This design was run with modified .lib files in place of the original ASAP7 PDK's. Gate delays, capacitances and power were changed (see the excerpt below), so these are not the results of the original ASAP7. The PDK's .lef, .gds and wire RC files are unchanged.

--- src/rtl/instr_executor_if.sv ---
// rtl/instr_executor_if.sv - handshake, register-file, memory and PC ports of instr_executor
interface instr_executor_if;
   logic [31:0] instr;
   logic [31:0] pc;
   logic        run;
   logic        ok;
   logic [4:0]  reg_raddr;
   logic [31:0] reg_rdata;
   logic [4:0]  reg_waddr;
   logic [31:0] reg_wdata;
   logic        reg_wren;
   logic [16:0] mem_raddr;
   logic [31:0] mem_rdata;
   logic [16:0] mem_waddr;
   logic [31:0] mem_wdata;
   logic        mem_wren;
   logic [31:0] pc_wdata;
   logic        pc_wren;

   modport master (
      output instr, pc, run, reg_rdata, mem_rdata,
      input  ok, reg_raddr, reg_waddr, reg_wdata, reg_wren,
             mem_raddr, mem_waddr, mem_wdata, mem_wren, pc_wdata, pc_wren
   );

   modport slave (
      input  instr, pc, run, reg_rdata, mem_rdata,
      output ok, reg_raddr, reg_waddr, reg_wdata, reg_wren,
             mem_raddr, mem_waddr, mem_wdata, mem_wren, pc_wdata, pc_wren
   );
endinterface

--- src/rtl/instr_executor.sv ---
// rtl/instr_executor.sv - multi-cycle executor for one latched instruction per run/ok handshake
// Optional macro INSTR_EXEC_ILLEGAL_TRAP_EN adds the sticky illegal output and suppresses writes for undefined opcodes.
module instr_executor (
   input  logic clk,
   input  logic rst,
`ifdef INSTR_EXEC_ILLEGAL_TRAP_EN
   output logic illegal,
`endif
   instr_executor_if.slave bus
);
   typedef enum logic [2:0] {
      S_IDLE, S_RD_A, S_RD_B, S_EXEC, S_MEM, S_MEM_W, S_WB, S_DONE
   } state_t;

   localparam logic [5:0] OP_ADD  = 6'h01;
   localparam logic [5:0] OP_SUB  = 6'h02;
   localparam logic [5:0] OP_ADDI = 6'h03;
   localparam logic [5:0] OP_LW   = 6'h04;
   localparam logic [5:0] OP_SW   = 6'h05;
   localparam logic [5:0] OP_BEQ  = 6'h06;
   localparam logic [5:0] OP_JMP  = 6'h07;

   state_t      state_q, state_d;
   logic [31:0] instr_q, pc_q, a_q, res_q, npc_q;
   logic [16:0] addr_q;
   logic        run_prev;

   logic [5:0]  op;
   logic [4:0]  rd, rs, rt;
   logic [15:0] imm;
   logic [31:0] sext, sum_imm, exec_res, exec_npc;
   logic        accept, writes_reg, pc_wr_en;

   assign op   = instr_q[31:26];
   assign rd   = instr_q[25:21];
   assign rs   = instr_q[20:16];
   assign rt   = instr_q[15:11];
   assign imm  = instr_q[15:0];
   assign sext = {{16{imm[15]}}, imm};

   assign accept     = (state_q == S_IDLE) && bus.run && !run_prev;
   assign writes_reg = (op == OP_ADD) || (op == OP_SUB) || (op == OP_ADDI) || (op == OP_LW);
   assign sum_imm    = a_q + sext;

`ifdef INSTR_EXEC_ILLEGAL_TRAP_EN
   logic op_legal;
   assign op_legal = (op <= OP_JMP);
   assign pc_wr_en = op_legal;

   always_ff @(posedge clk) begin
      if (rst)
         illegal <= 1'b0;
      else if (state_q == S_WB && !op_legal)
         illegal <= 1'b1;
   end
`else
   assign pc_wr_en = 1'b1;
`endif

   // In EXEC the second operand is still on reg_rdata; SW carries the rd value through res_q.
   always_comb begin
      exec_res = bus.reg_rdata;
      exec_npc = pc_q + 32'd1;
      case (op)
         OP_ADD:  exec_res = a_q + bus.reg_rdata;
         OP_SUB:  exec_res = a_q - bus.reg_rdata;
         OP_ADDI: exec_res = sum_imm;
         OP_BEQ:  if (a_q == bus.reg_rdata) exec_npc = pc_q + 32'd1 + sext;
         OP_JMP:  exec_npc = {16'b0, imm};
         default: ;
      endcase
   end

   always_ff @(posedge clk) begin
      if (rst)
         state_q <= S_IDLE;
      else
         state_q <= state_d;
   end

   // run_prev resets high so a run level held through reset needs a fresh 0->1 edge.
   always_ff @(posedge clk) begin
      if (rst) begin
         run_prev <= 1'b1;
         instr_q  <= '0;
         pc_q     <= '0;
         a_q      <= '0;
         res_q    <= '0;
         npc_q    <= '0;
         addr_q   <= '0;
      end else begin
         run_prev <= bus.run;
         if (accept) begin
            instr_q <= bus.instr;
            pc_q    <= bus.pc;
         end
         case (state_q)
            S_RD_B:  a_q <= bus.reg_rdata;
            S_EXEC: begin
               res_q  <= exec_res;
               npc_q  <= exec_npc;
               addr_q <= sum_imm[16:0];
            end
            S_MEM_W: res_q <= bus.mem_rdata;
            default: ;
         endcase
      end
   end

   always_comb begin
      state_d       = state_q;
      bus.ok        = 1'b0;
      bus.reg_raddr = '0;
      bus.reg_waddr = '0;
      bus.reg_wdata = '0;
      bus.reg_wren  = 1'b0;
      bus.mem_raddr = '0;
      bus.mem_waddr = '0;
      bus.mem_wdata = '0;
      bus.mem_wren  = 1'b0;
      bus.pc_wdata  = '0;
      bus.pc_wren   = 1'b0;
      unique case (state_q)
         S_IDLE: if (accept) state_d = S_RD_A;
         S_RD_A: begin
            bus.reg_raddr = rs;
            state_d       = S_RD_B;
         end
         S_RD_B: begin
            bus.reg_raddr = (op == OP_ADD || op == OP_SUB) ? rt : rd;
            state_d       = S_EXEC;
         end
         S_EXEC:  state_d = (op == OP_LW) ? S_MEM : S_WB;
         S_MEM: begin
            bus.mem_raddr = addr_q;
            state_d       = S_MEM_W;
         end
         S_MEM_W: state_d = S_WB;
         S_WB: begin
            bus.pc_wren  = pc_wr_en;
            bus.pc_wdata = pc_wr_en ? npc_q : 32'd0;
            if (writes_reg) begin
               bus.reg_wren  = 1'b1;
               bus.reg_waddr = rd;
               bus.reg_wdata = res_q;
            end
            if (op == OP_SW) begin
               bus.mem_wren  = 1'b1;
               bus.mem_waddr = addr_q;
               bus.mem_wdata = res_q;
            end
            state_d = S_DONE;
         end
         S_DONE: begin
            bus.ok  = 1'b1;
            state_d = S_IDLE;
         end
         default: state_d = S_IDLE;
      endcase
   end
endmodule

--- src/flat_wrapper.sv ---
// flat-port wrapper written by rule: the top's interface ports become plain ports
module instr_executor_flat 
  (clk, rst, bus_instr, bus_pc, bus_run, bus_reg_rdata, bus_mem_rdata, bus_ok, bus_reg_raddr, bus_reg_waddr, bus_reg_wdata, bus_reg_wren, bus_mem_raddr, bus_mem_waddr, bus_mem_wdata, bus_mem_wren, bus_pc_wdata, bus_pc_wren);
  instr_executor_if bus_i ();
  input  logic clk;
  input  logic rst;
  input wire logic [$bits(bus_i.instr)-1:0] bus_instr;
  input wire logic [$bits(bus_i.pc)-1:0] bus_pc;
  input wire logic [$bits(bus_i.run)-1:0] bus_run;
  input wire logic [$bits(bus_i.reg_rdata)-1:0] bus_reg_rdata;
  input wire logic [$bits(bus_i.mem_rdata)-1:0] bus_mem_rdata;
  output wire logic [$bits(bus_i.ok)-1:0] bus_ok;
  output wire logic [$bits(bus_i.reg_raddr)-1:0] bus_reg_raddr;
  output wire logic [$bits(bus_i.reg_waddr)-1:0] bus_reg_waddr;
  output wire logic [$bits(bus_i.reg_wdata)-1:0] bus_reg_wdata;
  output wire logic [$bits(bus_i.reg_wren)-1:0] bus_reg_wren;
  output wire logic [$bits(bus_i.mem_raddr)-1:0] bus_mem_raddr;
  output wire logic [$bits(bus_i.mem_waddr)-1:0] bus_mem_waddr;
  output wire logic [$bits(bus_i.mem_wdata)-1:0] bus_mem_wdata;
  output wire logic [$bits(bus_i.mem_wren)-1:0] bus_mem_wren;
  output wire logic [$bits(bus_i.pc_wdata)-1:0] bus_pc_wdata;
  output wire logic [$bits(bus_i.pc_wren)-1:0] bus_pc_wren;
  assign bus_i.instr = bus_instr;
  assign bus_i.pc = bus_pc;
  assign bus_i.run = bus_run;
  assign bus_i.reg_rdata = bus_reg_rdata;
  assign bus_i.mem_rdata = bus_mem_rdata;
  assign bus_ok = bus_i.ok;
  assign bus_reg_raddr = bus_i.reg_raddr;
  assign bus_reg_waddr = bus_i.reg_waddr;
  assign bus_reg_wdata = bus_i.reg_wdata;
  assign bus_reg_wren = bus_i.reg_wren;
  assign bus_mem_raddr = bus_i.mem_raddr;
  assign bus_mem_waddr = bus_i.mem_waddr;
  assign bus_mem_wdata = bus_i.mem_wdata;
  assign bus_mem_wren = bus_i.mem_wren;
  assign bus_pc_wdata = bus_i.pc_wdata;
  assign bus_pc_wren = bus_i.pc_wren;
  instr_executor u_core (.clk(clk), .rst(rst), .bus(bus_i));
endmodule
--- config.mk ---
export PLATFORM = asap7
export DESIGN_NAME = instr_executor_flat
export DESIGN_NICKNAME = d
export VERILOG_FILES = /design/src/rtl/instr_executor_if.sv /design/src/rtl/instr_executor.sv /design/src/flat_wrapper.sv
export SDC_FILE = /design/constraint.sdc
export NUM_CORES = 1
export LEC_CHECK = 0
export BUFFER_PORTS_ARGS = -buffer_cell BUFx4_ASAP7_75t_R
export CORE_AREA = 1.5 1.5 23.9 24.1
export CORNER = TC
export DETAILED_ROUTE_END_ITERATION = 7
export DIE_AREA = 0 0 25.4 25.6
export PLACE_DENSITY = 0.88
export SYNTH_ARGS = -nofsm -noshare
export SYNTH_HDL_FRONTEND = slang
export SYNTH_SLANG_ARGS = --single-unit
export TC_NLDM_LIB_FILES = /design/modified/asap7sc7p5t_AO_RVT_TT_nldm_211120.lib /design/modified/asap7sc7p5t_INVBUF_RVT_TT_nldm_220122.lib /design/modified/asap7sc7p5t_OA_RVT_TT_nldm_211120.lib /design/modified/asap7sc7p5t_SIMPLE_RVT_TT_nldm_211120.lib /design/modified/asap7sc7p5t_SEQ_RVT_TT_nldm_220123.lib
--- constraint.sdc ---
# times in ps, capacitances in fF
create_clock -name clk -period 740 [get_ports clk]
set_clock_uncertainty 15 [all_clocks]
set_input_delay 0 -clock clk [delete_from_list [all_inputs] [get_ports clk]]
set_output_delay 0 -clock clk [all_outputs]
set_load 1 [all_outputs]
--- asap7_excerpts/config.mk ---
# Some lines of asap7/config.mk
# The design's config.mk overrides what is set with ?=.
export DONT_USE_CELLS          = *x1p*_ASAP7* *xp*_ASAP7*
export DONT_USE_CELLS          += SDF* ICG*
export IO_PLACER_H             ?= M4
export IO_PLACER_V             ?= M5
export MIN_ROUTING_LAYER       ?= M2
export MIN_CLK_ROUTING_LAYER   ?= M4
export MAX_ROUTING_LAYER       ?= M7
--- asap7_excerpts/tech.lef ---
# Some lines of asap7/lef/asap7_tech_1x_201209.lef
LAYER M2
  TYPE ROUTING ;
  DIRECTION HORIZONTAL ;
  WIDTH 0.018 ;
  PITCH 0.045 0.036 ;
END M2
LAYER M3
  TYPE ROUTING ;
  DIRECTION VERTICAL ;
  PITCH 0.036 ;
  WIDTH 0.018 ;
END M3
LAYER M4
  TYPE ROUTING ;
  DIRECTION HORIZONTAL ;
  PITCH 0.048 ;
  WIDTH 0.024 ;
END M4
LAYER M5
  TYPE ROUTING ;
  DIRECTION VERTICAL ;
  PITCH 0.048 ;
  WIDTH 0.024 ;
END M5
LAYER M6
  TYPE ROUTING ;
  DIRECTION HORIZONTAL ;
  PITCH 0.064 ;
  WIDTH 0.032 ;
END M6
LAYER M7
  TYPE ROUTING ;
  DIRECTION VERTICAL ;
  PITCH 0.064 ;
  WIDTH 0.032 ;
  TYPE ROUTING ;
  DIRECTION VERTICAL ;
END M7
# Some lines of asap7/lef/asap7sc7p5t_28_R_1x_220121a.lef
SITE asap7sc7p5t
  CLASS CORE ;
  SIZE 0.054 BY 0.270 ;
END asap7sc7p5t
--- asap7_excerpts/setRC.tcl ---
# Some lines of asap7/setRC.tcl
# Resistance in kohm and capacitance in fF, per um of wire. Final timing uses extracted values instead.
set_layer_rc -layer M2 -resistance 4.62311E-02 -capacitance 1.84542E-01
set_layer_rc -layer M3 -resistance 3.63251E-02 -capacitance 1.53955E-01
set_layer_rc -layer M4 -resistance 2.03083E-02 -capacitance 1.89434E-01
set_layer_rc -layer M5 -resistance 1.93005E-02 -capacitance 1.71593E-01
set_layer_rc -layer M6 -resistance 1.18619E-02 -capacitance 1.76146E-01
set_layer_rc -layer M7 -resistance 1.25311E-02 -capacitance 1.47030E-01
set_wire_rc -signal -resistance 3.23151E-02 -capacitance 1.73323E-01
set_wire_rc -clock -resistance 5.13971E-02 -capacitance 1.44549E-01
--- asap7_excerpts/modified/cells.lib ---
/* modified .lib (not the original values) */
/* An excerpt, not the whole library; the values are the modified ones that the flow read. It holds,
   for a selection of cell families, the type with the most instances after synthesis of run 1. Some
   cells of the worst setup path after synthesis of run 1 are included. Some of that path's arcs
   have their delay table, with only the index points near the path's slews and loads. Of an arc's
   conditions, only those that set its delay on the path are kept. Further tables are examples, with
   their first few index points only. All files have the units and conditions of the first. Other
   cells, attributes and tables are omitted. */
/* /design/modified/asap7sc7p5t_AO_RVT_TT_nldm_211120.lib (modified) */
library (asap7sc7p5t_AO_RVT_TT_nldm_211120) {
  delay_model : table_lookup;
  capacitive_load_unit (1,ff);
  leakage_power_unit : "1pW";
  time_unit : "1ps";
  voltage_unit : "1V";
  nom_voltage : 0.7;
  lu_table_template (delay_template_7x7_x1) {
    variable_1 : input_net_transition;
    variable_2 : total_output_net_capacitance;
  }
  cell (AO21x1_ASAP7_75t_R) {
    area : 0.08748;
    leakage_power () {
      value : 64.3065;
    }
    pin (Y) {
      direction : output;
      function : "(A1 * A2) + (B)";
      max_capacitance : 46.08;
    }
    pin (A1) {
      direction : input;
      capacitance : 0.706152;
      rise_capacitance : 0.706152;
      fall_capacitance : 0.695298;
    }
    pin (A2) {
      direction : input;
      capacitance : 0.723925;
      rise_capacitance : 0.723925;
      fall_capacitance : 0.723405;
    }
    pin (B) {
      direction : input;
      capacitance : 0.724836;
      rise_capacitance : 0.716928;
      fall_capacitance : 0.724836;
    }
  }
  cell (AO22x1_ASAP7_75t_R) {
    area : 0.13122;
    pin (Y) {
      direction : output;
      function : "(A1 * A2) + (B1 * B2)";
      max_capacitance : 46.08;
      timing () {
        related_pin : "B1";
        timing_sense : positive_unate;
        timing_type : combinational;
        when : "(!A1 * A2 * B2)";
        cell_fall (delay_template_7x7_x1) {
          index_1 ("5, 10, 20");
          index_2 ("1.44, 2.88");
          values ( \
            "22.1949, 26.5984", \
            "23.2585, 27.6695", \
            "25.8832, 30.2622" \
          );
        }
      }
    }
    pin (A1) {
      direction : input;
      capacitance : 0.474073;
      rise_capacitance : 0.474073;
      fall_capacitance : 0.473375;
    }
    pin (A2) {
      direction : input;
      capacitance : 0.518892;
      rise_capacitance : 0.513409;
      fall_capacitance : 0.518892;
    }
    pin (B1) {
      direction : input;
      capacitance : 0.504104;
      rise_capacitance : 0.504104;
      fall_capacitance : 0.497318;
    }
    pin (B2) {
      direction : input;
      capacitance : 0.537771;
      rise_capacitance : 0.537771;
      fall_capacitance : 0.537514;
    }
  }
}
/* /design/modified/asap7sc7p5t_INVBUF_RVT_TT_nldm_220122.lib (modified) */
library (asap7sc7p5t_INVBUF_RVT_TT_nldm_211120) {
  lu_table_template (delay_template_7x7_x1) {
    variable_1 : input_net_transition;
    variable_2 : total_output_net_capacitance;
  }
  cell (BUFx2_ASAP7_75t_R) {
    area : 0.0729;
    leakage_power () {
      value : 76.3986;
    }
    pin (Y) {
      direction : output;
      function : "A";
      max_capacitance : 92.16;
      timing () {
        related_pin : "A";
        timing_sense : positive_unate;
        timing_type : combinational;
        cell_rise (delay_template_7x7_x1) {
          index_1 ("5, 10, 20");
          index_2 ("1.44, 2.88, 5.76");
          values ( \
            "13.5399, 16.1908, 20.9678", \
            "14.9612, 17.5564, 22.4209", \
            "17.5441, 20.1569, 24.9127" \
          );
        }
      }
    }
    pin (A) {
      direction : input;
      capacitance : 0.523593;
      rise_capacitance : 0.523593;
      fall_capacitance : 0.523545;
    }
  }
  cell (INVx1_ASAP7_75t_R) {
    area : 0.04374;
    leakage_power () {
      value : 45.5313;
    }
    pin (Y) {
      direction : output;
      function : "!A";
      max_capacitance : 46.08;
      timing () {
        related_pin : "A";
        timing_sense : negative_unate;
        timing_type : combinational;
        cell_rise (delay_template_7x7_x1) {
          index_1 ("40, 80, 160, 320");
          index_2 ("1.44, 2.88, 5.76");
          values ( \
            "26.7012, 36.4246, 51.5509", \
            "36.2791, 49.9755, 70.0723", \
            "49.4131, 68.4487, 96.4543", \
            "67.135, 93.2141, 132.679" \
          );
        }
      }
    }
    pin (A) {
      direction : input;
      capacitance : 0.799707;
      rise_capacitance : 0.799707;
      fall_capacitance : 0.799345;
    }
  }
}
/* /design/modified/asap7sc7p5t_OA_RVT_TT_nldm_211120.lib (modified) */
library (asap7sc7p5t_OA_RVT_TT_nldm_211120) {
  lu_table_template (delay_template_7x7_x1) {
    variable_1 : input_net_transition;
    variable_2 : total_output_net_capacitance;
  }
  power_lut_template (power_template_7x7_x1) {
    variable_1 : input_transition_time;
    variable_2 : total_output_net_capacitance;
  }
  cell (OA211x2_ASAP7_75t_R) {
    area : 0.11664;
    leakage_power () {
      value : 98.2365;
    }
    pin (Y) {
      direction : output;
      function : "(A1 * B * C) + (A2 * B * C)";
      max_capacitance : 92.16;
      internal_power () {
        related_pin : "C";
        when : "(!A1 * A2 * B)";
        rise_power (power_template_7x7_x1) {
          index_1 ("5, 10, 20");
          index_2 ("1.44, 2.88");
          values ( \
            "0.240835, 0.248746", \
            "0.238313, 0.246402", \
            "0.236516, 0.243985" \
          );
        }
      }
    }
    pin (A1) {
      direction : input;
      capacitance : 0.624758;
      rise_capacitance : 0.618397;
      fall_capacitance : 0.624758;
    }
    pin (A2) {
      direction : input;
      capacitance : 0.661642;
      rise_capacitance : 0.661313;
      fall_capacitance : 0.661642;
    }
    pin (B) {
      direction : input;
      capacitance : 0.504079;
      rise_capacitance : 0.504079;
      fall_capacitance : 0.496063;
    }
    pin (C) {
      direction : input;
      capacitance : 0.517701;
      rise_capacitance : 0.517701;
      fall_capacitance : 0.506696;
    }
  }
  cell (OA21x2_ASAP7_75t_R) {
    area : 0.10206;
    pin (Y) {
      direction : output;
      function : "(A1 * B) + (A2 * B)";
      max_capacitance : 92.16;
      timing () {
        related_pin : "B";
        timing_sense : positive_unate;
        timing_type : combinational;
        when : "(A1 * !A2)";
        cell_fall (delay_template_7x7_x1) {
          index_1 ("10, 20, 40");
          index_2 ("1.44, 2.88");
          values ( \
            "17.9617, 20.8272", \
            "21.4152, 24.2807", \
            "27.2587, 30.2332" \
          );
        }
      }
    }
    pin (A1) {
      direction : input;
      capacitance : 0.709996;
      rise_capacitance : 0.700346;
      fall_capacitance : 0.709996;
    }
    pin (A2) {
      direction : input;
      capacitance : 0.74866;
      rise_capacitance : 0.747423;
      fall_capacitance : 0.74866;
    }
    pin (B) {
      direction : input;
      capacitance : 0.732997;
      rise_capacitance : 0.732997;
      fall_capacitance : 0.723342;
    }
  }
}
/* /design/modified/asap7sc7p5t_SIMPLE_RVT_TT_nldm_211120.lib (modified) */
library (asap7sc7p5t_SIMPLE_RVT_TT_nldm_211120) {
  lu_table_template (delay_template_7x7_x1) {
    variable_1 : input_net_transition;
    variable_2 : total_output_net_capacitance;
  }
  power_lut_template (power_template_7x7_x1) {
    variable_1 : input_transition_time;
    variable_2 : total_output_net_capacitance;
  }
  cell (AND2x2_ASAP7_75t_R) {
    area : 0.08748;
    leakage_power () {
      value : 140.799;
    }
    pin (Y) {
      direction : output;
      function : "(A * B)";
      max_capacitance : 92.16;
      timing () {
        related_pin : "B";
        timing_sense : positive_unate;
        timing_type : combinational;
        cell_fall (delay_template_7x7_x1) {
          index_1 ("10, 20");
          index_2 ("1.44, 2.88");
          values ( \
            "26.9073, 30.9523", \
            "31.6842, 35.7031" \
          );
        }
      }
    }
    pin (A) {
      direction : input;
      capacitance : 0.463993;
      rise_capacitance : 0.463993;
      fall_capacitance : 0.451299;
    }
    pin (B) {
      direction : input;
      capacitance : 0.505269;
      rise_capacitance : 0.504984;
      fall_capacitance : 0.505269;
    }
  }
  cell (MAJx2_ASAP7_75t_R) {
    area : 0.13122;
    leakage_power () {
      value : 153.38;
    }
    pin (Y) {
      direction : output;
      function : "(A * B) + (A * C) + (B * C)";
      max_capacitance : 92.16;
      timing () {
        related_pin : "C";
        timing_sense : positive_unate;
        timing_type : combinational;
        when : "(!A * B)";
        cell_fall (delay_template_7x7_x1) {
          index_1 ("10, 20, 40, 80, 160");
          index_2 ("1.44, 2.88, 5.76");
          values ( \
            "39.0693, 43.905, 51.8662", \
            "42.9843, 47.8213, 55.7816", \
            "50.0776, 54.8993, 62.8841", \
            "60.7119, 65.7568, 74.0697", \
            "75.3983, 80.9518, 89.595" \
          );
        }
      }
    }
    pin (A) {
      direction : input;
      capacitance : 0.818737;
      rise_capacitance : 0.818238;
      fall_capacitance : 0.818737;
    }
    pin (B) {
      direction : input;
      capacitance : 1.54496;
      rise_capacitance : 1.53271;
      fall_capacitance : 1.54496;
    }
    pin (C) {
      direction : input;
      capacitance : 1.31384;
      rise_capacitance : 1.31384;
      fall_capacitance : 1.3127;
    }
  }
  cell (NAND2x1_ASAP7_75t_R) {
    area : 0.08748;
    leakage_power () {
      value : 56.566;
    }
    pin (Y) {
      direction : output;
      function : "(!A) + (!B)";
      max_capacitance : 46.08;
      timing () {
        related_pin : "A";
        timing_sense : negative_unate;
        timing_type : combinational;
        cell_rise (delay_template_7x7_x1) {
          index_1 ("5, 10");
          index_2 ("0.72, 1.44");
          values ( \
            "8.82053, 11.3401", \
            "10.2786, 12.8809" \
          );
        }
      }
    }
    pin (A) {
      direction : input;
      capacitance : 1.0991;
      rise_capacitance : 1.0991;
      fall_capacitance : 1.05891;
    }
    pin (B) {
      direction : input;
      capacitance : 1.09927;
      rise_capacitance : 1.09762;
      fall_capacitance : 1.09927;
    }
  }
  cell (NOR2x1_ASAP7_75t_R) {
    area : 0.08748;
    leakage_power () {
      value : 78.7803;
    }
    pin (Y) {
      direction : output;
      function : "(!A * !B)";
      max_capacitance : 46.08;
      timing () {
        related_pin : "A";
        timing_sense : negative_unate;
        timing_type : combinational;
        cell_rise (delay_template_7x7_x1) {
          index_1 ("5, 10");
          index_2 ("0.72, 1.44, 2.88");
          values ( \
            "8.35653, 10.8827, 15.8593", \
            "9.71036, 12.2565, 17.2589" \
          );
        }
      }
    }
    pin (A) {
      direction : input;
      capacitance : 1.04141;
      rise_capacitance : 1.00229;
      fall_capacitance : 1.04141;
    }
    pin (B) {
      direction : input;
      capacitance : 1.05787;
      rise_capacitance : 1.05787;
      fall_capacitance : 1.0553;
    }
  }
  cell (OR3x1_ASAP7_75t_R) {
    area : 0.08748;
    leakage_power () {
      value : 66.187;
    }
    pin (Y) {
      direction : output;
      function : "(A) + (B) + (C)";
      max_capacitance : 46.08;
    }
    pin (A) {
      direction : input;
      capacitance : 0.810367;
      rise_capacitance : 0.810367;
      fall_capacitance : 0.807494;
    }
    pin (B) {
      direction : input;
      capacitance : 0.757695;
      rise_capacitance : 0.742188;
      fall_capacitance : 0.757695;
    }
    pin (C) {
      direction : input;
      capacitance : 0.758087;
      rise_capacitance : 0.741133;
      fall_capacitance : 0.758087;
    }
  }
  cell (OR5x1_ASAP7_75t_R) {
    area : 0.11664;
    pin (Y) {
      direction : output;
      function : "(A) + (B) + (C) + (D) + (E)";
      max_capacitance : 46.08;
      timing () {
        related_pin : "B";
        timing_sense : positive_unate;
        timing_type : combinational;
        cell_fall (delay_template_7x7_x1) {
          index_1 ("5, 10, 20");
          index_2 ("0.72, 1.44, 2.88");
          values ( \
            "35.8592, 39.8785, 46.3497", \
            "36.7973, 40.8406, 47.2844", \
            "38.6859, 42.7334, 49.184" \
          );
        }
      }
    }
    pin (A) {
      direction : input;
      capacitance : 0.707826;
      rise_capacitance : 0.707826;
      fall_capacitance : 0.705957;
    }
    pin (B) {
      direction : input;
      capacitance : 0.643444;
      rise_capacitance : 0.627674;
      fall_capacitance : 0.643444;
    }
    pin (C) {
      direction : input;
      capacitance : 0.641168;
      rise_capacitance : 0.624946;
      fall_capacitance : 0.641168;
    }
    pin (D) {
      direction : input;
      capacitance : 0.642031;
      rise_capacitance : 0.626146;
      fall_capacitance : 0.642031;
    }
    pin (E) {
      direction : input;
      capacitance : 0.693143;
      rise_capacitance : 0.676107;
      fall_capacitance : 0.693143;
    }
  }
  cell (XNOR2x2_ASAP7_75t_R) {
    area : 0.16038;
    leakage_power () {
      value : 149.018;
    }
    pin (Y) {
      direction : output;
      function : "(A * B) + (!A * !B)";
      max_capacitance : 92.16;
      timing () {
        related_pin : "A";
        timing_sense : negative_unate;
        timing_type : combinational;
        when : "!B";
        cell_rise (delay_template_7x7_x1) {
          index_1 ("5, 10");
          index_2 ("1.44, 2.88");
          values ( \
            "30.6697, 34.1868", \
            "32.0926, 35.6003" \
          );
        }
      }
      internal_power () {
        related_pin : "B";
        when : "!A";
        rise_power (power_template_7x7_x1) {
          index_1 ("5, 10");
          index_2 ("1.44, 2.88, 5.76");
          values ( \
            "0.656186, 0.666689, 0.67701", \
            "0.650881, 0.660948, 0.670891" \
          );
        }
      }
    }
    pin (A) {
      direction : input;
      capacitance : 1.00183;
      rise_capacitance : 0.997445;
      fall_capacitance : 1.00183;
    }
    pin (B) {
      direction : input;
      capacitance : 0.968558;
      rise_capacitance : 0.968558;
      fall_capacitance : 0.860843;
    }
  }
}
/* /design/modified/asap7sc7p5t_SEQ_RVT_TT_nldm_220123.lib (modified) */
library (asap7sc7p5t_SEQ_RVT_TT_nldm_220123) {
  lu_table_template (delay_template_7x7) {
    variable_1 : input_net_transition;
    variable_2 : total_output_net_capacitance;
  }
  power_lut_template (passive_power_template_7x1) {
    variable_1 : input_transition_time;
  }
  cell (DFFHQNx1_ASAP7_75t_R) {
    area : 0.2916;
    leakage_power () {
      value : 124.058;
    }
    pin (QN) {
      direction : output;
      function : "IQN";
      max_capacitance : 46.08;
      timing () {
        related_pin : "CLK";
        timing_sense : non_unate;
        timing_type : rising_edge;
        cell_fall (delay_template_7x7) {
          index_1 ("5, 10");
          index_2 ("2.88, 5.76, 11.52, 23.04");
          values ( \
            "86.0596, 104.202, 134.324, 190.026", \
            "88.5973, 106.74, 136.855, 192.583" \
          );
        }
      }
    }
    pin (CLK) {
      direction : input;
      capacitance : 0.621904;
      rise_capacitance : 0.621552;
      fall_capacitance : 0.621904;
      internal_power () {
        when : "(!D * !QN)";
        fall_power (passive_power_template_7x1) {
          index_1 ("5, 10");
          values ( \
            "0.912401, 0.906944" \
          );
        }
      }
    }
    pin (D) {
      direction : input;
      capacitance : 0.732057;
      rise_capacitance : 0.732057;
      fall_capacitance : 0.727975;
    }
    ff (IQN,IQNN) {
      clocked_on : "CLK";
      next_state : "!D";
    }
  }
}
(results with the modified .lib)
Yosys cells after proc, flatten, opt, wreduce, memory -nomap -nowiden
Index checks and enable logic that the tools add are counted.
{"block": "word_totals", "register_bits": 181, "input_bits": 131, "out_inout_bits": 144, "word_cells": 62}
{"block": "op_classes", "n_addsub": 5, "n_eq_ne": 16, "mux": 25, "reduce_logical": 8}
{"cell": "two-way mux 32 bit", "n": 6}
{"cell": "one-hot mux 32 bit (2 select lines)", "n": 2}
{"cell": "adder 32 bit", "n": 3}
{"cell": "one-hot mux 32 bit (3 select lines)", "n": 1}
{"cell": "two-way mux 17 bit", "n": 3}
{"cell": "adder 32 x 1 -> 32 bit, second input constant", "n": 1}
{"cell": "== test 32 bit", "n": 1}
{"cell": "subtractor 32 bit", "n": 1}
{"cell": "== test 6 x 3 -> 1 bit, second input constant", "n": 4}
{"cell": "one-hot mux 3 bit (8 select lines)", "n": 1}
{"cell": "two-way mux 5 bit", "n": 3}
{"cell": "== test 3 bit, second input constant", "n": 4}
{"cell": "== test 6 x 2 -> 1 bit, second input constant", "n": 2}
{"cell": "one-hot mux 5 bit (2 select lines)", "n": 1}
{"cell": "== test 3 x 2 -> 1 bit, second input constant", "n": 2}
{"cell": "== test 6 x 1 -> 1 bit, second input constant", "n": 1}
{"cell": "two-way mux 1 bit", "n": 6}
{"cell": "== test 3 x 1 -> 1 bit, second input constant", "n": 1}
{"cell": "zero test 3 bit", "n": 1}
{"cell": "logical OR 1 bit", "n": 3}
{"cell": "two-way mux 3 bit", "n": 1}
{"cell": "logical AND 1 bit", "n": 2}
{"cell": "two-way mux 2 bit", "n": 1}
{"cell": "!= test 2 x 1 -> 1 bit, second input constant", "n": 1}
{"cell": "other kinds (2)", "n": 2}

Logic depth before layout (Yosys ltp)
Gate-level depths: netlist of run 1.
{"block": "depth", "depth_word": 6, "ltp_mapped": 19, "mapped_depth_nobuf": 18}

Worst setup path before layout of run 1
Ideal clock, no wire load.
{"block": "synth_timing", "path_type": "register to register", "from": "register u_core.a_q[1]", "to": "register u_core.res_q[29]", "setup_ps": 29.4, "arrival_ps": 724.3, "required_ps": 695.6, "path_slack_ps": -28.7, "path_stages_with_launch": 18, "path_buffers": 0, "synth_period_minus_slack_ps": 768.7, "path_cell_list": "DFFHQNx1 INVx1 FAx1 INVx1 FAx1 MAJx2 MAJx2 AO22x1 OA221x2 OA31x2 AND2x2 OA22x2 OA22x2 OR5x1 OA21x2 XNOR2x2 AO221x1 OA211x2"}
{"block": "synth_via", "elab_chain_cells": 3, "word_cells_on_any_way": 5, "cone_classes": "add/sub: 3; mux: 2"}
{"element": "start: declaration", "line_no": "instr_executor.sv:24", "rtl": "logic [31:0] instr_q, pc_q, a_q, res_q, npc_q;"}
{"element": "start signal: assignment", "line_no": "instr_executor.sv:98", "rtl": "S_RD_B: a_q <= bus.reg_rdata;"}
{"element": "adder 32 bit (tied with other cells)", "line_no": "instr_executor.sv:43", "rtl": "assign sum_imm = a_q + sext;"}
{"element": "one-hot mux 32 bit (3 select lines) *", "line_no": "instr_executor.sv:64", "rtl": "case (op)"}
{"element": "one-hot mux 32 bit (2 select lines) *", "line_no": "instr_executor.sv:97", "rtl": "case (state_q)"}
{"element": "end signal: assignment", "line_no": "instr_executor.sv:100", "rtl": "res_q <= exec_res;"}
{"element": "end signal: assignment", "line_no": "instr_executor.sv:104", "rtl": "S_MEM_W: res_q <= bus.mem_rdata;"}
{"element": "end: declaration", "line_no": "instr_executor.sv:24"}
Mark *: on every way between the ends. The rest lies on a longest branch, timed or not.
A chain may end at the register's enable or synchronous reset.

Worst setup path after layout of run 1
{"block": "layout_timing", "from": "register u_core.a_q[0]", "to": "register u_core.res_q[27]"}
The elaborated chain is that of the path after synthesis.

Use of the excerpt's cells after synthesis of run 1
{"cell_type": "BUFx2", "n": 210, "area_um2": 15.309}
{"cell_type": "NOR2x1", "n": 206, "area_um2": 18.021}
{"cell_type": "NAND2x1", "n": 185, "area_um2": 16.184}
{"cell_type": "DFFHQNx1", "n": 181, "area_um2": 52.780}
{"cell_type": "OA211x2", "n": 177, "area_um2": 20.645}
{"cell_type": "AO21x1", "n": 152, "area_um2": 13.297}
{"cell_type": "INVx1", "n": 142, "area_um2": 6.211}
{"cell_type": "XNOR2x2", "n": 141, "area_um2": 22.614}
{"cell_type": "OA21x2", "n": 115, "area_um2": 11.737}
{"cell_type": "MAJx2", "n": 88, "area_um2": 11.547}
{"cell_type": "AND2x2", "n": 74, "area_um2": 6.474}
{"cell_type": "OR3x1", "n": 71, "area_um2": 6.211}
{"cell_type": "AO22x1", "n": 18, "area_um2": 2.362}
{"cell_type": "OR5x1", "n": 10, "area_um2": 1.166}
{"cell_type": "types not in the excerpt (33)", "n": 490, "area_um2": 62.825}
{"cell_type": "all cells", "n": 2260, "area_um2": 267.383}

Worst setup path after synthesis of run 1, arc by arc
Ideal clock, no wire load.
{"block": "synth_path_start", "path_type": "register to register", "launch_clock_arrival_ps": 0.0}
{"cell_type": "DFFHQNx1", "pins": "CLK -> QN", "edge_in_out": "rise -> fall", "input_slew_ps": 0.0, "fanout": 6, "load_fF": 6.25, "arc_delay_ps": 104.2}
{"cell_type": "INVx1", "pins": "A -> Y", "edge_in_out": "fall -> rise", "input_slew_ps": 82.0, "fanout": 2, "load_fF": 5.23, "arc_delay_ps": 67.0}
{"cell_type": "FAx1", "pins": "A -> CON", "edge_in_out": "rise -> fall", "input_slew_ps": 80.8, "fanout": 2, "load_fF": 2.11, "arc_delay_ps": 53.4}
{"cell_type": "INVx1", "pins": "A -> Y", "edge_in_out": "fall -> rise", "input_slew_ps": 66.5, "fanout": 1, "load_fF": 2.04, "arc_delay_ps": 38.2}
{"cell_type": "FAx1", "pins": "CI -> CON", "edge_in_out": "rise -> fall", "input_slew_ps": 44.5, "fanout": 2, "load_fF": 2.17, "arc_delay_ps": 47.8}
{"cell_type": "MAJx2", "pins": "C -> Y", "edge_in_out": "fall -> fall", "input_slew_ps": 71.5, "fanout": 1, "load_fF": 1.31, "arc_delay_ps": 58.0}
{"cell_type": "MAJx2", "pins": "C -> Y", "edge_in_out": "fall -> fall", "input_slew_ps": 17.2, "fanout": 2, "load_fF": 1.50, "arc_delay_ps": 42.1}
{"cell_type": "AO22x1", "pins": "B1 -> Y", "edge_in_out": "fall -> fall", "input_slew_ps": 17.1, "fanout": 3, "load_fF": 2.84, "arc_delay_ps": 29.4}
{"cell_type": "OA221x2", "pins": "A1 -> Y", "edge_in_out": "fall -> fall", "input_slew_ps": 19.6, "fanout": 3, "load_fF": 2.71, "arc_delay_ps": 41.4}
{"cell_type": "OA31x2", "pins": "A2 -> Y", "edge_in_out": "fall -> fall", "input_slew_ps": 17.3, "fanout": 4, "load_fF": 2.82, "arc_delay_ps": 29.1}
{"cell_type": "AND2x2", "pins": "B -> Y", "edge_in_out": "fall -> fall", "input_slew_ps": 17.4, "fanout": 1, "load_fF": 0.64, "arc_delay_ps": 28.2}
{"cell_type": "OA22x2", "pins": "B1 -> Y", "edge_in_out": "fall -> fall", "input_slew_ps": 9.9, "fanout": 3, "load_fF": 2.31, "arc_delay_ps": 28.4}
{"cell_type": "OA22x2", "pins": "B1 -> Y", "edge_in_out": "fall -> fall", "input_slew_ps": 14.4, "fanout": 2, "load_fF": 1.65, "arc_delay_ps": 27.9}
{"cell_type": "OR5x1", "pins": "B -> Y", "edge_in_out": "fall -> fall", "input_slew_ps": 12.2, "fanout": 1, "load_fF": 0.72, "arc_delay_ps": 37.2}
{"cell_type": "OA21x2", "pins": "B -> Y", "edge_in_out": "fall -> fall", "input_slew_ps": 14.4, "fanout": 1, "load_fF": 1.00, "arc_delay_ps": 18.6}
{"cell_type": "XNOR2x2", "pins": "A -> Y", "edge_in_out": "fall -> rise", "input_slew_ps": 9.6, "fanout": 1, "load_fF": 0.66, "arc_delay_ps": 30.1}
{"cell_type": "AO221x1", "pins": "B1 -> Y", "edge_in_out": "rise -> rise", "input_slew_ps": 9.8, "fanout": 1, "load_fF": 0.66, "arc_delay_ps": 19.1}
{"cell_type": "OA211x2", "pins": "A2 -> Y", "edge_in_out": "rise -> rise", "input_slew_ps": 10.6, "fanout": 1, "load_fF": 0.73, "arc_delay_ps": 24.1}
{"block": "synth_path_end", "arrival_ps": 724.3, "required_ps": 695.6, "path_slack_ps": -28.7}

(results with the modified .lib)
==> metrics.cfg, run 1 <==
[timing]
layout_min_cycle_time_ps=730
worst_slew_pin_slew_ps=239
fin_tns_setup_ps=0
slew_violations=0
maxSlewHeadroom=0.253
finalCritPeriodShare=0.987
setup_violations=0
final_hold_viol_count=0
timing.fmax_mhz=1370

[clocking]
root_buffer=BUFx8
cts_buffer_depth=2
clk_pin_slew_ps=15
cts_tree=built
ctsResizeCount=0
cts_sinks=181
cts-htree-levels=4
clk_latency_ps=68
cts_buffers=17

[setup_path]
endpoint_kind=flip-flop
crit_type=flip-flop to flip-flop
crit_top_cell=AO21x1
crit_slowest_cell=DFFHQNx1
required_ps=783
cp-start-kind=flip-flop
path_buf_inv=4
worstPathArrival_ps=774
cpPeakStageDelay_ps=84
critPathTopFamily=adder cells
path_cells=BUFx3 -> INVx1 -> AND2x2 -> FAx1 -> INVx1 -> FAx1 -> MAJx2 -> MAJx2 -> OAI21x1 -> AO31x2 -> AO21x1 -> AND4x1 -> OR3x1 -> AO21x1 -> AO21x1 -> XNOR2x2 -> AO221x1 -> OR2x2 -> AO32x1 -> BUFx2
cp_max_fo=8

[route]
wl_m2_um=2570
wl_per_cell_um=2.66
drt_iter0_markers=749
postRouteAntennaNets=0
routed-wl-m3_um=4170
drc_errors=0
routed_via_density=8.08
wl_m4_um=1210
drt-total-wl_um=8390
dr.pass1.iters=6
via_count=25455

[floorplan]
die_x_um=25.4
chipHeight_um=25.6
design.die.area_um2=650
fp-row-count=83
initial_utilization=0.534
coreArea_um2=501
ioPinCount=275

[grt]
grt_max_degree=73
first_global_vias=22995
grt_first_pass_wirelength_um=12400
grt_usage=0.150
grt-ovfl-total=0

[placed_design]
io_buffers=274
dp.final_hpwl_um=5440
place_congestion=0.654
dp_cells=2552

[synth]
synth_area_leader_cell=DFFHQNx1
synthArstFlopShare=0
netlist_area_um2=267
yosysMostFrequentCell=BUFx2
synthCells=2260
synth_nets=2398
synth.distinct_cells=47
synth-seq-cells=181
synthFlopType=DFFHQNx1
avgSynthCellArea_um2=0.118
yosysSeqAreaShare=0.197
ys_warn_count=1
synth_area_leaders=DFFHQNx1 (20%), XNOR2x2 (8.5%), OA211x2 (7.7%), NOR2x1 (6.7%), NAND2x1 (6.1%)
yosysTopAreaCellShare=0.197
synthTopCellsByCount=BUFx2 (210), NOR2x1 (206), NAND2x1 (185)

[layout]
final_cells=3151
utilization=0.681
layout-drive-gt1-share=0.577
multi_input_area_um2=192
fill_cells=2026
n_antenna_cell=0
nets=3110
register_area_um2=52.8
area_growth_pct=27.6

[power]
powerDensity_mw_per_mm2=3920
p_leak_uw=0.222
ir_drop_mv=1.87
power.total_uw=1340

[flow_run]
cap_violations=0

[outcome]
status=completed

[worst_hold_path]
hold_path.class=primary input to flip-flop

==> worst paths after layout <==
check	startpoint	endpoint	slack (ps)	depth (start not counted)
worst min register to register	u_core.npc_q[24]$_SDFFE_PP0P_	u_core.npc_q[24]$_SDFFE_PP0P_	66	1
worst min-delay path	bus_reg_rdata[30]	u_core.a_q[30]$_SDFFE_PP0P_	6	6
worst max register to register	u_core.a_q[0]$_SDFFE_PP0P_	u_core.res_q[27]$_SDFFE_PP0P_	10	20
worst max-delay path	u_core.a_q[0]$_SDFFE_PP0P_	u_core.res_q[27]$_SDFFE_PP0P_	10	20
==> metal layers <==
layer	global-route usage	vias up	share of wire
M2	0.313	13292	0.31
M5	0.0546	10	0.052
M1	-	9263	-
M4	0.0403	354	0.14
M3	0.319	2532	0.50
M7	0.000694	-	0.00060
M6	0	4	0.00083
==> report_power, final <==
group / switching, µW / internal, µW / leakage, µW
sequential: 15.3 / 492 / 0.0217
clock: 181 / 213 / 0.00706
combinational: 187 / 248 / 0.193
==> per-stage QoR <==
step           cell area (µm²)  setup slack (ps)  hold WS, ps
6_report                   341              9.58         6.44
5_1_grt                    341             -2.42         2.82
4_1_cts                    338              7.07        -15.7
3_5_place_dp               291              7.52         10.4
3_3_place_gp               291              10.3         10.1
2_1_floorplan              267              2.14        -10.4
==> worst min-delay path: cells and delay by family <==
family / cells / cell delay (ps)
buf+inv: 5 / 77
compound gates: 1 / 28
==> flip-flops by register name, summed over array words and instances (netlist names) <==
register and cells:
u_core.a_q 32, u_core.state_q 3, u_core.pc_q 32, u_core.res_q 32, u_core.run_prev 1, u_core.addr_q 17, u_core.npc_q 32, u_core.instr_q 32
==> area by class of cell <==
type | count | area share
multi-input combinational | 1715 | 0.562
timing repair buffer | 915 | 0.223
sequential | 181 | 0.155
inverter | 142 | 0.0184
clock buffer | 18 | 0.0162
tap | 166 | 0.0142
clock inverter | 14 | 0.0110
==> placed cells by master, fill, tap and decap left out, drive strengths merged, types with 23 or more instances in the layout <==
cell type  instances
AND4              23
INV              146
AO221             53
AOI21             30
OR3               73
XOR2              74
XNOR2            151
OA211            177
NOR2             206
BUF              933
NAND2            186
AND2              75
AO21             152
OAI21             39
OR2               65
DFFHQN           181
AND3              55
MAJ               88
OA21             115
==> what timing repair did <==
| item | 4_1_cts | 5_1_grt |
|---|---|---|
| setup buffers | 0 | 7 |
| hold buffers | 518 | 42 |
| setup endpoints to repair | 0 | 7 |
| hold endpoints to repair | 153 | 37 |
==> kinds of logic after synthesis <==
group / synth area share
adder cells (fa/ha/maj): 0.0485
flip-flops: 0.197
AO/OA/AOI/OAI: 0.280
XOR/XNOR: 0.136
buffers and inverters: 0.0853
AND/OR/NAND/NOR: 0.253
(Power assumes the default switching activity.)
==> inputs of run 2 (changes only) <==
clock period = 660 ps   (was 740 ps; I/O delays follow)
(results with the modified .lib)
==> run 2 against run 1 <==
The run now ends with setup timing unresolved. Design area increased by 1.4%. Global-route usage increased by 0.58 points. Maximum frequency increased by 8.8%. Clock-buffer cell count increased by 1. Cell count increased by 2.2%. Worst setup slack got worse by 21 ps. Clock power increased by 10%. Sequential cell count unchanged. Largest cell class unchanged.
==> metrics.cfg, run 2 (synthesis results as in run 1) <==
[timing]
maxSlewHeadroom=0.212  ; was 0.253
rsz0062_at_grt=true
finalCritPeriodShare=1.02  ; was 0.987
timing.fmax_mhz=1490  ; was 1370 MHz
worst_slack_ps=-11.3  ; was 9.58 ps
timing.hold.ws_ps=1.63  ; was 6.44 ps
layout_min_cycle_time_ps=671  ; was 730 ps
setup_violations=3  ; was 0
final_hold_viol_count=0  ; unchanged
fin_tns_setup_ps=-20.2  ; was 0 ps
slew_violations=0  ; unchanged
worst_slew_pin_slew_ps=252  ; was 239 ps

[setup_path]
r2r_slack_ps=-11  ; was 10 ps
path_cells=INVx2 -> BUFx6f -> FAx1 -> INVx1 -> FAx1 -> BUFx3 -> MAJx2 -> MAJx2 -> AO22x2 -> OA221x2 -> OA31x2 -> BUFx3 -> OA21x2 -> AO21x2 -> AO21x1 -> AND4x1 -> AO21x1 -> XNOR2x2 -> AO221x1 -> AO21x1 -> OA211x2  ; was BUFx3 -> INVx1 -> AND2x2 -> FAx1 -> INVx1 -> FAx1 -> MAJx2 -> MAJx2 -> OAI21x1 -> AO31x2 -> AO21x1 -> AND4x1 -> OR3x1 -> AO21x1 -> AO21x1 -> XNOR2x2 -> AO221x1 -> OR2x2 -> AO32x1 -> BUFx2
crit_slowest_cell=DFFHQNx2  ; was DFFHQNx1
cp_max_fo=3  ; was 8
critPathTopFamily=compound AO/OA/AOI/OAI gates  ; was adder cells
crit_top_cell=AO21x1  ; unchanged
cp-start-kind=flip-flop  ; unchanged
endpoint_kind=flip-flop  ; unchanged
crit_type=flip-flop to flip-flop  ; unchanged
worstPathArrival_ps=710  ; was 774 ps
path_buf_inv=5  ; was 4
cpPeakStageDelay_ps=93  ; was 84 ps
cp-startpoint=u_core.a_q[1]$_SDFFE_PP0P_  ; was u_core.a_q[0]$_SDFFE_PP0P_
rr_startpoint=u_core.a_q[1]$_SDFFE_PP0P_  ; was u_core.a_q[0]$_SDFFE_PP0P_
required_ps=699  ; was 783 ps

[grt]
grtUsagem3=0.332  ; was 0.319
grt-ovfl-total=0  ; unchanged
grt_max_degree=87  ; was 73
first_global_vias=23254  ; was 22995
grt_usage=0.156  ; was 0.150
m4_usage=0.0561  ; was 0.0403
grt-busiest-layer=M3  ; unchanged
grt_use_m2=0.322  ; was 0.313
grt_first_pass_wirelength_um=12800  ; was 12400 µm

[route]
via_count=26100  ; was 25455
routed_via_density=8.11  ; was 8.08
dr.pass1.iters=4  ; was 6
drc_errors=0  ; unchanged
drt-total-wl_um=8810  ; was 8390 µm
wl_per_cell_um=2.74  ; was 2.66 µm
postRouteAntennaNets=0  ; unchanged
drt_iter0_markers=707  ; was 749

[layout]
nets=3180  ; was 3110
final_cell_mix=BUFx2 (568), BUFx4 (274), NOR2x1 (206)  ; was BUFx2 (560), BUFx4 (274), NOR2x1 (206)
layout-drive-gt1-share=0.589  ; was 0.577
multi_input_area_um2=192  ; about the same
final_cells=3220  ; was 3151
layout_commonest_cell=BUFx2  ; unchanged
fill_cells=2015  ; was 2026
n_antenna_cell=0  ; unchanged
area_growth_pct=29.5  ; was 27.6%
register_area_um2=52.8  ; unchanged

[flow_run]
cap_violations=0  ; unchanged

[power]
p_clk_frac=0.289  ; was 0.295
p_int_uw=1100  ; was 953 µW
powerDensity_mw_per_mm2=4350  ; was 3920 mW/mm²
ir_drop_mv=2.42  ; was 1.87 mV
p_leak_uw=0.229  ; was 0.222 µW
combPwrFrac=0.335  ; was 0.326
p_sw_frac=0.272  ; was 0.287
p_seq_frac=0.376  ; was 0.379
power.switching_uw=410  ; was 384 µW

[floorplan]
initial_utilization=0.534  ; unchanged
ioPinCount=275  ; unchanged
chipHeight_um=25.6  ; unchanged
die_x_um=25.4  ; unchanged
coreArea_um2=501  ; unchanged
design.die.area_um2=650  ; unchanged
fp-row-count=83  ; unchanged

[placed_design]
pre_cts_ws_ps=-23.1  ; was 7.52 ps
io_buffers=274  ; unchanged
dp.final_hpwl_um=5570  ; was 5440 µm
place_congestion=0.664  ; was 0.654
dp_cells=2592  ; was 2552

[outcome]
violations=setup timing
status=complete, but fails checks  ; was completed

[worst_hold_path]
hold_path.class=primary input to flip-flop  ; unchanged
hold_start=bus_reg_rdata[17]  ; was bus_reg_rdata[30]

[clocking]
cts-htree-levels=4  ; unchanged
cts_sinks=181  ; unchanged
clk_latency_ps=67  ; was 68 ps
cts_buffers=17  ; unchanged
root_buffer=BUFx8  ; unchanged
cts_tree=built  ; unchanged
cts_buffer_depth=2  ; unchanged
clk_pin_slew_ps=14  ; was 15 ps

-- run 2: cell count changes in the layout (fill, tap and decap cells not counted), sizes merged --
cell and change:
INV +6, BUF +71, CKINVDC -8
-- run 2: worst min-delay path, delay by kind of cell --
| kind | cells | cell delay, ps |
|---|---|---|
| buffers and inverters | 4 | 69 |
| AOI/OAI and AO/OA | 1 | 28 |
-- run 2: timing repair --
action	CTS	global route
pin swaps	18	35
resized for setup	4	7
endpoints found under the hold margin	153	39
setup buffers	7	22
hold buffers	527	41
setup endpoints to repair	6	23
-- run 2: stage by stage --
step / util / power, µW / area (µm²)
floorplan: - / 942 / 268
global placement: 0.587 / 997 / 294
detailed placement: 0.587 / 1000 / 294
CTS: 0.681 / 1490 / 341
global route: 0.691 / 1530 / 346
finish: 0.691 / 1510 / 346
-- run 2: final cells by class --
class | count | area share
clock buffers | 19 | 0.0179
clock inverters | 12 | 0.00442
inverters | 142 | 0.0183
multi-input cells | 1715 | 0.555
flip-flops and latches | 181 | 0.153
well taps | 166 | 0.0140
repair buffers | 985 | 0.238
-- run 2: power groups by stage --
stage	Clock, µW	Combinational, µW	Sequential (µW)
2_1_floorplan	0	366	576
3_3_place_gp	0	418	579
3_5_place_dp	0	423	580
4_1_cts	434	484	566
5_1_grt	445	515	566
6_report	435	504	566
-- run 2: final timing paths --
kind | to | cells past startpoint
hold / removal | u_core.a_q[17]$_SDFFE_PP0P_ | 5
setup reg to reg | u_core.res_q[31]$_SDFFE_PP0P_ | 21
setup / recovery | u_core.res_q[31]$_SDFFE_PP0P_ | 21
hold reg to reg | u_core.npc_q[24]$_SDFFE_PP0P_ | 1
-- run 2: routing by layer --
metal | vias to the layer above | routed length (µm)
M1 | 9399 | -
M2 | 13663 | 2580
M3 | 2662 | 4440
M4 | 360 | 1380
M5 | 14 | 390
M6 | 2 | 11
M7 | - | 7
==> inputs of run 3 (changes only) <==
CTS_CLUSTER_SIZE = 25   (was unset)
RECOVER_POWER = 50   (was unset)
(results with the modified .lib)
==> run 3 against run 2 <==
The flow still finishes with violations (setup timing). Worst setup slack worse by 1.0 ps. Largest cell class unchanged. Register-to-register slack hardly changed. Highest routed layer unchanged. Non-clock buffer count stayed put. Sequential share of layout area hardly changed. Hold slack better by 1.5 ps. Critical path type unchanged. Total power hardly changed.
==> metrics.cfg, run 3 (synthesis results as in run 1) <==
[timing]
rsz0062_at_grt=true  ; unchanged
slew_violations=0  ; unchanged
final_hold_viol_count=0  ; unchanged
finalCritPeriodShare=1.02  ; about the same
setup_violations=3  ; unchanged
worst_slew_pin_slew_ps=289  ; was 252 ps
worst_slack_ps=-12.4  ; was -11.3 ps
layout_min_cycle_time_ps=672  ; was 671 ps
maxSlewHeadroom=0.0968  ; was 0.212
timing.fmax_mhz=1490  ; about the same

[layout]
layout_commonest_cell=BUFx2  ; unchanged
utilization=0.691  ; about the same
final_cell_mix=BUFx2 (570), BUFx4 (274), NOR2x1 (206)  ; was BUFx2 (568), BUFx4 (274), NOR2x1 (206)
final_cells=3220  ; unchanged
layout-drive-gt1-share=0.589  ; unchanged
n_antenna_cell=0  ; unchanged
area_growth_pct=29.4  ; was 29.5%
nets=3180  ; unchanged

[clocking]
cts_sinks=181  ; unchanged
cts_tree=built  ; unchanged
root_buffer=BUFx8  ; unchanged
cts_buffer_depth=2  ; unchanged
clk_latency_ps=67  ; about the same
clk_pin_slew_ps=14  ; about the same
cts-htree-levels=4  ; unchanged
cts_buffers=17  ; unchanged

[floorplan]
initial_utilization=0.534  ; unchanged
fp-row-count=83  ; unchanged
design.die.area_um2=650  ; unchanged
coreArea_um2=501  ; unchanged
ioPinCount=275  ; unchanged
chipHeight_um=25.6  ; unchanged
die_x_um=25.4  ; unchanged

[route]
dr.pass1.iters=4  ; unchanged
postRouteAntennaNets=0  ; unchanged
drt-total-wl_um=8820  ; was 8810 µm
wl_m2_um=2620  ; was 2580 µm
drt_iter0_markers=679  ; was 707
via_count=26089  ; was 26100
drc_errors=0  ; unchanged
routed_via_density=8.10  ; was 8.11
wl_per_cell_um=2.74  ; about the same
routed-wl-m3_um=4440  ; about the same
wl_m4_um=1350  ; was 1380 µm

[outcome]
violations=setup timing  ; unchanged
status=complete, but fails checks  ; unchanged

[setup_path]
path_buf_inv=5  ; unchanged
cp-start-kind=flip-flop  ; unchanged
required_ps=699  ; about the same
worstPathArrival_ps=711  ; was 710 ps
endpoint_kind=flip-flop  ; unchanged
rr_startpoint=u_core.a_q[1]$_SDFFE_PP0P_  ; unchanged
rr_worst_depth=21  ; unchanged
reg2reg_to=u_core.res_q[31]$_SDFFE_PP0P_  ; unchanged
r2r_slack_ps=-12  ; was -11 ps
path_cells=INVx2 -> BUFx6f -> FAx1 -> INVx1 -> FAx1 -> BUFx3 -> MAJx2 -> MAJx2 -> AO22x2 -> OA221x2 -> OA31x2 -> BUFx3 -> OA21x2 -> AO21x2 -> AO21x1 -> AND4x1 -> AO21x1 -> XNOR2x2 -> AO221x1 -> AO21x1 -> OA211x2  ; unchanged
crit_slowest_cell=DFFHQNx2  ; unchanged
critPathTopFamily=compound AO/OA/AOI/OAI gates  ; unchanged
crit_top_cell=AO21x1  ; unchanged
cpPeakStageDelay_ps=93  ; about the same
cp_max_fo=3  ; unchanged
crit_type=flip-flop to flip-flop  ; unchanged

[worst_hold_path]
min_path_cells=5  ; unchanged
hold_start=bus_reg_rdata[17]  ; unchanged
hold_path.class=primary input to flip-flop  ; unchanged
min_to=u_core.a_q[17]$_SDFFE_PP0P_  ; unchanged

[power]
powerDensity_mw_per_mm2=4350  ; about the same
p_leak_uw=0.229  ; about the same
power.total_uw=1510  ; about the same
ir_drop_mv=2.43  ; was 2.42 mV

[grt]
grt_first_pass_wirelength_um=12800  ; unchanged
grt_max_degree=87  ; unchanged
first_global_vias=23254  ; unchanged
grt_usage=0.156  ; unchanged
grt-ovfl-total=0  ; unchanged

[placed_design]
place_congestion=0.664  ; unchanged
io_buffers=274  ; unchanged
dp_cells=2592  ; unchanged
dp.final_hpwl_um=5570  ; unchanged

[flow_run]
cap_violations=0  ; unchanged

[run 3: cell types whose count changed in the layout (fill, tap and decap cells not counted)]
cell    delta
BUFx6f     -1
BUFx2      +2
BUFx3      -1
[run 3: power by group]
part / total (µW) / internal, µW / switching, µW / leakage [µW]
combinational: 505 / 288 / 216 / 0.200
sequential: 566 / 552 / 14.5 / 0.0217
clock: 435 / 256 / 179 / 0.00671
[run 3: area by class of cell]
cell class                 count  area (µm²)
tap                          166        4.84
multi-input combinational   1715         192
clock buffer                  19        6.18
clock inverter                12        1.53
timing repair buffer         985        82.1
inverter                     142        6.34
fill                        2016         155
sequential                   181        52.8
[run 3: metal layers]
layer,track usage,vias to the layer above,share of wire
M1,-,9398,-
M2,0.322,13697,0.30
M3,0.332,2633,0.50
M4,0.0561,351,0.15
M5,0.0446,8,0.045
M6,0,2,0.00057
M7,0.00113,-,0.00068
[run 3: per-stage QoR]
stage	hold WS [ps]	cell area [µm²]	TNS, ps	setup slack [ps]
after floorplan	-10.4	268	-405	-73.2
after CTS	-15.3	341	-12.1	-7.75
after detailed placement	10.8	294	-66.4	-23.1
after global placement	10.5	294	-42.8	-16.9
final	3.16	346	-21.8	-12.4
after global routing	-0.431	346	-97.8	-28.7
[run 3: how the worst max path moves through the flow]
| stage | startpoint | to | slack, ps | depth (start not counted) |
|---|---|---|---|---|
| 2_1_floorplan | u_core.a_q[1]$_SDFFE_PP0P_ | u_core.res_q[29]$_SDFFE_PP0P_ | -73 | 17 |
| 3_3_place_gp | u_core.a_q[1]$_SDFFE_PP0P_ | u_core.res_q[29]$_SDFFE_PP0P_ | -17 | 18 |
| 3_5_place_dp | u_core.a_q[1]$_SDFFE_PP0P_ | u_core.res_q[31]$_SDFFE_PP0P_ | -23 | 20 |
| 4_1_cts | u_core.a_q[1]$_SDFFE_PP0P_ | u_core.res_q[31]$_SDFFE_PP0P_ | -8 | 21 |
| 5_1_grt | u_core.a_q[1]$_SDFFE_PP0P_ | u_core.res_q[31]$_SDFFE_PP0P_ | -29 | 21 |
| 6_report | u_core.a_q[1]$_SDFFE_PP0P_ | u_core.res_q[31]$_SDFFE_PP0P_ | -12 | 21 |
[run 3: timing repair]
item	4_1_cts	5_1_grt
hold endpoints to repair	153	39
hold buffers	527	41
setup buffers	7	22
resized for setup	4	7
endpoints found under the setup margin	6	23
pin swaps	18	35
[run 3: worst min-delay path, cell delays in order]
cell and delay (ps):
BUFx2 14, BUFx4 24, BUFx2 16, OA211x2 28
BUFx2 15
